## src/rtl/dtm_tap_dmi.sv

```systemverilog
// JTAG debug transport module: 1149.1 TAP with IDCODE/DTMCS/DMI/BYPASS data registers and a DMI request port.
// Optional dmihardreset support is compiled in with `define DTM_DMIHARDRESET_EN.
module dtm_tap_dmi #(
  parameter int          ABITS      = 7,
  parameter logic [31:0] IDCODE_VAL = 32'h0000_0001,
  parameter logic [2:0]  IDLE_HINT  = 3'd1
) (
  input  logic             TCK,
  input  logic             TRST,
  input  logic             TMS,
  input  logic             TDI,
  output logic             TDO,
  output logic             dmi_req_valid,
  input  logic             dmi_req_ready,
  output logic [ABITS-1:0] dmi_req_addr,
  output logic [31:0]      dmi_req_data,
  output logic [1:0]       dmi_req_op,
  input  logic             dmi_resp_valid,
  output logic             dmi_resp_ready,
  input  logic [31:0]      dmi_resp_data,
  input  logic [1:0]       dmi_resp_op,
  output logic             dmi_hardreset
);

  localparam int DRW = ABITS + 34;

  localparam logic [4:0] IR_IDCODE = 5'h01;
  localparam logic [4:0] IR_DTMCS  = 5'h10;
  localparam logic [4:0] IR_DMI    = 5'h11;

  typedef enum logic [3:0] {
    TLR    = 4'd0,
    RTI    = 4'd1,
    SEL_DR = 4'd2,
    CAP_DR = 4'd3,
    SH_DR  = 4'd4,
    EX1_DR = 4'd5,
    PA_DR  = 4'd6,
    EX2_DR = 4'd7,
    UPD_DR = 4'd8,
    SEL_IR = 4'd9,
    CAP_IR = 4'd10,
    SH_IR  = 4'd11,
    EX1_IR = 4'd12,
    PA_IR  = 4'd13,
    EX2_IR = 4'd14,
    UPD_IR = 4'd15
  } tap_state_e;

  tap_state_e       r_state;
  tap_state_e       w_state_nxt;
  logic [4:0]       r_ir;
  logic [DRW-1:0]   r_shift;
  logic [DRW-1:0]   w_shift_nxt;
  logic             r_tdo;
  logic             r_req_valid;
  logic [ABITS-1:0] r_req_addr;
  logic [31:0]      r_req_data;
  logic [1:0]       r_req_op;
  logic             r_pending;
  logic [1:0]       r_dmistat;
  logic [31:0]      r_resp_data;
  logic [ABITS-1:0] r_last_addr;

  logic [31:0]      w_dtmcs;
  logic [1:0]       w_op_field;
  logic [1:0]       w_dmi_op;
  logic [31:0]      w_dmi_data;
  logic [ABITS-1:0] w_dmi_addr;
  logic             w_dmi_cap;
  logic             w_dmi_upd;
  logic             w_dtmcs_upd;
  logic             w_issue;
  logic             w_resp_acc;
  logic             w_hardreset_req;
  logic             w_dmireset;

  assign w_dtmcs    = {14'b0, 2'b0, 1'b0, IDLE_HINT, r_dmistat, 6'(ABITS), 4'd1};
  assign w_op_field = r_pending ? 2'd3 : r_dmistat;
  assign w_dmi_op   = r_shift[1:0];
  assign w_dmi_data = r_shift[33:2];
  assign w_dmi_addr = r_shift[DRW-1:34];

  assign w_dmi_cap   = (r_state == CAP_DR) && (r_ir == IR_DMI);
  assign w_dmi_upd   = (r_state == UPD_DR) && (r_ir == IR_DMI);
  assign w_dtmcs_upd = (r_state == UPD_DR) && (r_ir == IR_DTMCS);
  assign w_issue     = w_dmi_upd && !r_pending && (r_dmistat == 2'd0) &&
                       ((w_dmi_op == 2'd1) || (w_dmi_op == 2'd2));
  assign w_resp_acc  = dmi_resp_valid && dmi_resp_ready;

`ifdef DTM_DMIHARDRESET_EN
  assign w_hardreset_req = w_dtmcs_upd && r_shift[17];
`else
  assign w_hardreset_req = 1'b0;
`endif
  assign w_dmireset = w_dtmcs_upd && (r_shift[16] || w_hardreset_req);

  assign TDO            = r_tdo;
  assign dmi_req_valid  = r_req_valid;
  assign dmi_req_addr   = r_req_addr;
  assign dmi_req_data   = r_req_data;
  assign dmi_req_op     = r_req_op;
  assign dmi_resp_ready = r_pending && !r_req_valid;

  // TAP state register
  always_ff @(posedge TCK or posedge TRST) begin
    if (TRST) begin
      r_state <= TLR;
    end else begin
      r_state <= w_state_nxt;
    end
  end

  // TAP next-state decode
  always_comb begin
    w_state_nxt = r_state;
    case (r_state)
      TLR:     w_state_nxt = TMS ? TLR    : RTI;
      RTI:     w_state_nxt = TMS ? SEL_DR : RTI;
      SEL_DR:  w_state_nxt = TMS ? SEL_IR : CAP_DR;
      CAP_DR:  w_state_nxt = TMS ? EX1_DR : SH_DR;
      SH_DR:   w_state_nxt = TMS ? EX1_DR : SH_DR;
      EX1_DR:  w_state_nxt = TMS ? UPD_DR : PA_DR;
      PA_DR:   w_state_nxt = TMS ? EX2_DR : PA_DR;
      EX2_DR:  w_state_nxt = TMS ? UPD_DR : SH_DR;
      UPD_DR:  w_state_nxt = TMS ? SEL_DR : RTI;
      SEL_IR:  w_state_nxt = TMS ? TLR    : CAP_IR;
      CAP_IR:  w_state_nxt = TMS ? EX1_IR : SH_IR;
      SH_IR:   w_state_nxt = TMS ? EX1_IR : SH_IR;
      EX1_IR:  w_state_nxt = TMS ? UPD_IR : PA_IR;
      PA_IR:   w_state_nxt = TMS ? EX2_IR : PA_IR;
      EX2_IR:  w_state_nxt = TMS ? UPD_IR : SH_IR;
      UPD_IR:  w_state_nxt = TMS ? SEL_DR : RTI;
      default: w_state_nxt = TLR;
    endcase
  end

  // Shared IR/DR shift register: capture values and LSB-first shifting with TDI at the selected MSB
  always_comb begin
    w_shift_nxt = r_shift;
    if (r_state == CAP_IR) begin
      w_shift_nxt = {{(DRW-5){1'b0}}, 5'b00001};
    end else if (r_state == SH_IR) begin
      w_shift_nxt = {{(DRW-5){1'b0}}, TDI, r_shift[4:1]};
    end else if (r_state == CAP_DR) begin
      case (r_ir)
        IR_IDCODE: w_shift_nxt = {{(DRW-32){1'b0}}, IDCODE_VAL};
        IR_DTMCS:  w_shift_nxt = {{(DRW-32){1'b0}}, w_dtmcs};
        IR_DMI:    w_shift_nxt = {r_last_addr, r_resp_data, w_op_field};
        default:   w_shift_nxt = {DRW{1'b0}};
      endcase
    end else if (r_state == SH_DR) begin
      case (r_ir)
        IR_IDCODE: w_shift_nxt = {{(DRW-32){1'b0}}, TDI, r_shift[31:1]};
        IR_DTMCS:  w_shift_nxt = {{(DRW-32){1'b0}}, TDI, r_shift[31:1]};
        IR_DMI:    w_shift_nxt = {TDI, r_shift[DRW-1:1]};
        default:   w_shift_nxt = {{(DRW-1){1'b0}}, TDI};
      endcase
    end else begin
      w_shift_nxt = r_shift;
    end
  end

  // Shift register and instruction register
  always_ff @(posedge TCK or posedge TRST) begin
    if (TRST) begin
      r_shift <= {DRW{1'b0}};
      r_ir    <= IR_IDCODE;
    end else begin
      r_shift <= w_shift_nxt;
      if (r_state == TLR) begin
        r_ir <= IR_IDCODE;
      end else if (r_state == UPD_IR) begin
        r_ir <= r_shift[4:0];
      end
    end
  end

  // TDO launches on the falling edge so the host samples it cleanly on the next rising edge
  always_ff @(negedge TCK or posedge TRST) begin
    if (TRST) begin
      r_tdo <= 1'b0;
    end else begin
      r_tdo <= ((r_state == SH_DR) || (r_state == SH_IR)) ? r_shift[0] : 1'b0;
    end
  end

  // DMI request/response handshake; request fields only load on issue, so they hold while valid
  always_ff @(posedge TCK or posedge TRST) begin
    if (TRST) begin
      r_req_valid <= 1'b0;
      r_req_addr  <= {ABITS{1'b0}};
      r_req_data  <= 32'h0;
      r_req_op    <= 2'd0;
      r_pending   <= 1'b0;
      r_resp_data <= 32'h0;
      r_last_addr <= {ABITS{1'b0}};
    end else if (w_hardreset_req) begin
      r_req_valid <= 1'b0;
      r_pending   <= 1'b0;
    end else if (w_issue) begin
      r_req_valid <= 1'b1;
      r_req_addr  <= w_dmi_addr;
      r_req_data  <= w_dmi_data;
      r_req_op    <= w_dmi_op;
      r_pending   <= 1'b1;
      r_last_addr <= w_dmi_addr;
    end else begin
      if (r_req_valid && dmi_req_ready) begin
        r_req_valid <= 1'b0;
      end
      if (w_resp_acc) begin
        r_pending   <= 1'b0;
        r_resp_data <= dmi_resp_data;
      end
    end
  end

  // Sticky DMI status: dmireset wins, then busy on access while pending, then first error response
  always_ff @(posedge TCK or posedge TRST) begin
    if (TRST) begin
      r_dmistat <= 2'd0;
    end else if (w_dmireset) begin
      r_dmistat <= 2'd0;
    end else if ((w_dmi_cap || w_dmi_upd) && r_pending) begin
      r_dmistat <= 2'd3;
    end else if (w_resp_acc && (r_dmistat == 2'd0) &&
                 ((dmi_resp_op == 2'd2) || (dmi_resp_op == 2'd3))) begin
      r_dmistat <= dmi_resp_op;
    end
  end

`ifdef DTM_DMIHARDRESET_EN
  logic r_hardreset;

  // One-cycle debug-module reset pulse
  always_ff @(posedge TCK or posedge TRST) begin
    if (TRST) begin
      r_hardreset <= 1'b0;
    end else begin
      r_hardreset <= w_hardreset_req;
    end
  end

  assign dmi_hardreset = r_hardreset;
`else
  assign dmi_hardreset = 1'b0;
`endif

endmodule

```

## config.mk

```make
export PLATFORM = ihp-sg13g2
export DESIGN_NAME = dtm_tap_dmi
export DESIGN_NICKNAME = d
export VERILOG_FILES = /design/src/rtl/dtm_tap_dmi.sv
export SDC_FILE = /design/constraint.sdc
export NUM_CORES = 1
export LEC_CHECK = 0
export BUFFER_PORTS_ARGS = -buffer_cell sg13g2_buf_2
export CORE_ASPECT_RATIO = 1.1
export CORE_UTILIZATION = 40
export DETAILED_ROUTE_END_ITERATION = 16
export PLACE_DENSITY_LB_ADDON = 0.25
export SLEW_MARGIN = 30
export SYNTH_ARGS = -nofsm -noshare
export SYNTH_HDL_FRONTEND = slang
export SYNTH_SLANG_ARGS = --single-unit
```

## constraint.sdc

```tcl
create_clock -name TCK -period 7.58 [get_ports TCK]
set_clock_uncertainty 0.2 [all_clocks]
set_input_delay 0.379 -clock TCK [delete_from_list [all_inputs] [get_ports TCK]]
set_output_delay 0.379 -clock TCK [all_outputs]
set_load 0.01 [all_outputs]
```

==> impl_metrics.yaml, run 1 <==
pwr:
  p_comb_share_pct: 14.7
  p_int_uw: 1870
  p_per_area_nw_per_um2: 180
  seq_power_share_pct: 48.4
  swShare_pct: 21.1
  clkPwrFrac_pct: 36.9
  p_leak_uw: 0.880
  p_sw_uw: 500
  ir_drop_mv: 3.80
setup_path:
  cpMaxStageDelayCell: "dfrbpq_1"
  cp-start-kind: "flop"
  r2r_cells: 4
  path_delay_family: "flip-flops"
  worst-endpoint-required_ns: 7.00
  slowest_delay_ns: 0.17
  crit_path_end_kind: "primary output"
  r2r_setup_slack_ns: 2.81
  path_cells: "buf_2"
  cp.arrival_ns: 4.42
  cp.depth: 1
  crit_buf_inv: 1
  path_max_fanout: 1
  critical_path_class: "reg2out"
route:
  dr.pass1.iters: 4
  route.detailed.wl_per_inst_um: 28.8
  drc: 0
  metal4WireLength_um: 252
  routed_wl_mm: 19.6
  vias_per_cell: 6.12
  drtIter0Drc: 157
  num_vias: 4155
  metal2Wirelength_mm: 11.0
  wl_metal3_mm: 8.37
  ant_nets: 0
floorplanning:
  die_width_um: 190
  die_area_um2: 38900
  coreArea_um2: 25600
  top_level_ports: 85
  initial_core_util_pct: 41.1
  die_h_um: 205
  tap-cell-count: 0
  rows: 44
yosys:
  synth_commonest_cells: "dfrbpq_1 (128), mux2_1 (86), nand2_1 (56)"
  netlist_area_um2: 10500
  synthTopCellsByArea: "dfrbpq_1 (60%), mux2_1 (15%), a22oi_1 (4.1%), nand2_1 (3.9%), a21oi_1 (2.1%)"
  synth_fp_nets: 533
  yosysMostFrequentCell: "dfrbpq_1"
  seq_area_frac_synth_pct: 59.5
  yosys.area.top_type: "dfrbpq_1"
  yosysTopAreaCellShare_pct: 59.5
  postSynthCellCount: 493
  ys_ff_latch: 128
  ys_types: 32
  avgSynthCellArea_um2: 21.4
  ys_warn_count: 1
  synth_flop_cell: "dfrbpq_1"
timing:
  drv_fanout: 1
  fin_tns_setup_ns: 0
  finalMaxSlewViolations: 0
  finalSetupViolCount: 0
  maxSlewHeadroom_pct: 82.9
  worst_slew_pin_slew_ns: 0.428
  rsz0062_at_grt: "no"
  hold_viol: 0
  fin_ws_ns: 2.59
cts:
  cts_setup_buffers: 0
  clkTransAtPathRegs_ns: 0.02
  root_buffer: "buf_8"
  cts_sinks: 128
  clock_latency_ns: 0.37
  cts_tree: "built"
  cts_buffers: 49
  clockBufferDepth: 3
  h-tree-depth: 5
grt:
  grt_max_degree: 17
  track_usage_pct: 6.93
  antenna_found_initial: 0
  first_global_vias: 4583
  grt_pass1_wl_mm: 30.6
  grt_overflow: 0
job:
  maxCapViolCount: 0
layout:
  syn2layout_area_growth_pct: 25.0
  postLayoutCellArea_um2: 13200
  final_util_pct: 51.4
  insertedDiodeCount: 0
  final_net_count: 720
  drive_above_1_share_pct: 21.1
placed_design:
  post-place-ws_ns: 2.82
  gp_congestion: 0.500
  dpl-instance-area_um2: 11200
  portBuffers: 83
  dpl.hpwl_mm: 14.4
hold_path:
  min_path_type: "in2reg"
  holdPathStages: 2
status:
  outcome: "finished, violations left"
  violations: "fanout limit"
[cell usage in the layout (no fill, tap or decap)]
cell type      instances
buf_8                 33
nor2b_1                7
nand2_1               56
tielo                  1
a21oi_1               24
or3_1                  1
mux2_1                86
xnor2_1                2
nand2_2                1
nor2_2                 4
inv_1                 24
dlygate4sd3_1         30
buf_1                 58
nand3b_1               2
nor3_1                12
nor3_2                 4
inv_2                  1
buf_16                16
nor4_1                 3
nand3_1                6
nor4_2                 1
a21o_1                 1
nor2_1                20
nand4_1                1
o21ai_1               18
a22oi_1               40
buf_2                 83
and2_1                 3
a221oi_1               3
dfrbpq_1             128
or2_1                  4
nand2b_1               6
[repair_timing]
item / 4_1_cts / 5_1_grt
gates resized for setup: 0 / 0
hold buffers: 27 / 3
endpoints found under the hold margin: 27 / 3
[state kept, by name (all words and copies together) (netlist names), 2 cells and up]
signal / count
r_ir: 5
dmi_req_data: 32
r_shift: 41
r_state: 4
dmi_req_op: 2
r_dmistat: 2
r_resp_data: 32
r_last_addr: 7
[cell families (layout without fill, tap and decap cells)]
family,count (synthesis),in the layout,synth area share (%)
and+or+nand+nor,131,131,10.6
DFF,128,128,59.5
AOI/OAI and AO/OA,86,86,8.27
muxes,86,86,14.8
buffers and inverters,59,245,6.42
xor gates and xnor gates,2,2,0.276
other,1,1,0.0689
[area by class of cell]
cell class,instances,area (µm²)
multi-input cells,305,3580
repair buffers,170,1660
tie cells,1,7.26
flip-flops and latches,128,6270
inverters,24,132
clock inverters,1,5.44
clock buffers,50,1510
fillers,1398,12500
[path summary, 6_finish.rpt]
check | start | endpoint
worst min-delay path | dmi_resp_data[8] | r_resp_data[8]
worst max-delay path | TDO | TDO
max in group asynchronous | TRST | TDO
worst max register to register | r_state[0] | TDO
worst min register to register | r_resp_data[13] | r_shift[15]
min in group asynchronous | TRST | r_shift[21]
[metal layers]
metal / part of all wire (%) / vias up / track usage (%)
Metal1: - / 2195 / -
Metal2: 56 / 1917 / 17.8
Metal3: 43 / 43 / 10.7
Metal4: 1.3 / 0 / 0
Metal5: 0 / - / 0
[metrics by stage]
| stage | power (µW) | hold slack (ns) | std cells |
|---|---|---|---|
| 2_1_floorplan | 1420 | 0.0606 | 493 |
| 3_3_place_gp | 1480 | 0.0723 | 599 |
| 3_5_place_dp | 1490 | 0.0755 | 599 |
| 4_1_cts | 2380 | 0.00408 | 676 |
| 5_1_grt | 2460 | 0.00226 | 679 |
| 6_report | 2370 | 0.0153 | 679 |
[power by group through the flow]
stage	combinational, µW	clock (µW)	sequential (µW)
4_1_cts	346	883	1150
3_5_place_dp	334	0.984	1150
2_1_floorplan	278	0.984	1140
5_1_grt	384	918	1160
6_report	347	873	1150
3_3_place_gp	331	0.984	1150
(Power assumes the default switching activity.)
==> run 2, diff against run 1 <==
==> constraint.sdc (replaced) <==
create_clock -name TCK -period 4.8 [get_ports TCK]
set_clock_uncertainty 0.2 [all_clocks]
set_input_delay 0.24 -clock TCK [delete_from_list [all_inputs] [get_ports TCK]]
set_output_delay 0.24 -clock TCK [all_outputs]
set_load 0.01 [all_outputs]
==> run 2 against run 1 <==
Effect of this change:
- the flow still finishes with violations (fanout limit)
- count of clock-buffer cells in the layout is the same
- worst setup slack lost 1.3 ns
- register-to-register slack lost 1.5 ns
- critical endpoint unchanged
==> impl_metrics.yaml, run 2 (synthesized netlist as in run 1, its figures left out) <==
setup_path:
  cpMaxStageDelayCell: "dfrbpq_1"
  crit_buf_inv: 1
  worst-endpoint-required_ns: 4.36
  path_max_fanout: 1
  slowest_delay_ns: 0.17
  cp-start-kind: "flop"
  crit_path_end_kind: "primary output"
  path_delay_family: "flip-flops"
  path_cells: "buf_2"
  critical_path_class: "reg2out"
  cp.arrival_ns: 3.03
floorplanning:
  die_width_um: 190
  initial_core_util_pct: 41.1
  rows: 44
  die_area_um2: 38900
  die_h_um: 205
  top_level_ports: 85
  tap-cell-count: 0
  coreArea_um2: 25600
layout:
  multi_input_area_um2: 3580
  largest_reg_flops: 41
  syn2layout_area_growth_pct: 26.1
  drive_above_1_share_pct: 21.0
  insertedDiodeCount: 0
  final_common_cell: "dfrbpq_1"
  regArea_um2: 6270
  final_net_count: 727
  top_register: "r_shift"
  final_util_pct: 51.9
  final_cell_mix: "dfrbpq_1 (128), mux2_1 (86), buf_2 (83)"
  n_fill_cell: 1404
route:
  drtIter0Drc: 178
  drc: 0
  num_vias: 4213
  vias_per_cell: 6.14
  route.detailed.wl_per_inst_um: 28.7
  dr.pass1.iters: 4
  routed_wl_mm: 19.7
  ant_nets: 0
placed_design:
  dpl.hpwl_mm: 14.4
  post-place-ws_ns: 1.37
  gp_congestion: 0.503
  portBuffers: 83
timing:
  fin_ws_ns: 1.33
  rsz0062_at_grt: "no"
  finalSetupViolCount: 0
  hold_slack_ns: 0.0800
  drv_fanout: 1
  maxSlewHeadroom_pct: 84.3
  worst_slew_pin_slew_ns: 0.393
  finalMaxSlewViolations: 0
  fin_tns_setup_ns: 0
  hold_viol: 0
cts:
  cts_setup_buffers: 0
  clock_latency_ns: 0.37
  cts_resized: 0
  clkTransAtPathRegs_ns: 0.02
  h-tree-depth: 5
  cts_hold_buffers: 38
  clockBufferDepth: 3
  root_buffer: "buf_8"
  cts_buffers: 49
  cts_tree: "built"
  cts_sinks: 128
grt:
  use_metal4_pct: 0
  first_global_vias: 4550
  grt_util_metal3_pct: 10.4
  track_usage_pct: 6.96
  grt_overflow: 0
  use_metal2_pct: 18.3
  grt_max_degree: 17
  antenna_found_initial: 0
  grt_pass1_wl_mm: 30.9
  busiest_layer: "Metal2"
status:
  violations: "fanout limit"
  outcome: "finished, violations left"
pwr:
  ir_drop_mv: 6.99
  p_per_area_nw_per_um2: 282
  p_leak_uw: 0.871
hold_path:
  min_path_type: "reg2reg"
job:
  maxCapViolCount: 0
## run 2: worst paths after layout
path | startpoint | cells past startpoint | to | slack, ns
min in group asynchronous | TRST | 3 | r_shift[29] | 0.34
min reg2reg | r_resp_data[13] | 2 | r_shift[15] | 0.08
min | r_resp_data[13] | 2 | r_shift[15] | 0.08
max reg2reg | r_state[0] | 4 | TDO | 1.35
max | TDO | 1 | TDO | 1.33
max in group asynchronous | TRST | 3 | TDO | 1.66
## run 2: metal layers
metal | wire length (µm) | vias up
Metal1 | - | 2225
Metal2 | 11100 | 1945
Metal3 | 8310 | 43
Metal4 | 285 | 0
Metal5 | 0 | -
## run 2: per-stage QoR
| stage | cell area [µm²] | instances | total power, µW |
|---|---|---|---|
| finish | 13300 | 686 | 3740 |
| global route | 13300 | 686 | 3890 |
| CTS | 13300 | 686 | 3760 |
| detailed placement | 11200 | 598 | 2350 |
| global placement | 11200 | 598 | 2340 |
| floorplan | 10500 | 493 | 2230 |
## run 2: power breakdown
group	switching [µW]	internal, µW
sequential	94.3	1720
clock	388	989
combinational	310	242
total	792	2950
## run 2: final cells by class
type                    count  share of cell area [%]
repair buffers            177                    13.4
clock inverters             1                  0.0410
multi-input cells         305                    26.9
flip-flops and latches    128                    47.2
clock buffers              50                    11.4
tie cells                   1                  0.0546
inverters                  24                    1.01
## run 2: worst register-to-register path, delay by kind of cell (launching register included)
family             cells  stage delay [ns]
DFF                    1             0.24
and+or+nand+nor        3             0.38
AOI/OAI and AO/OA      1             0.11
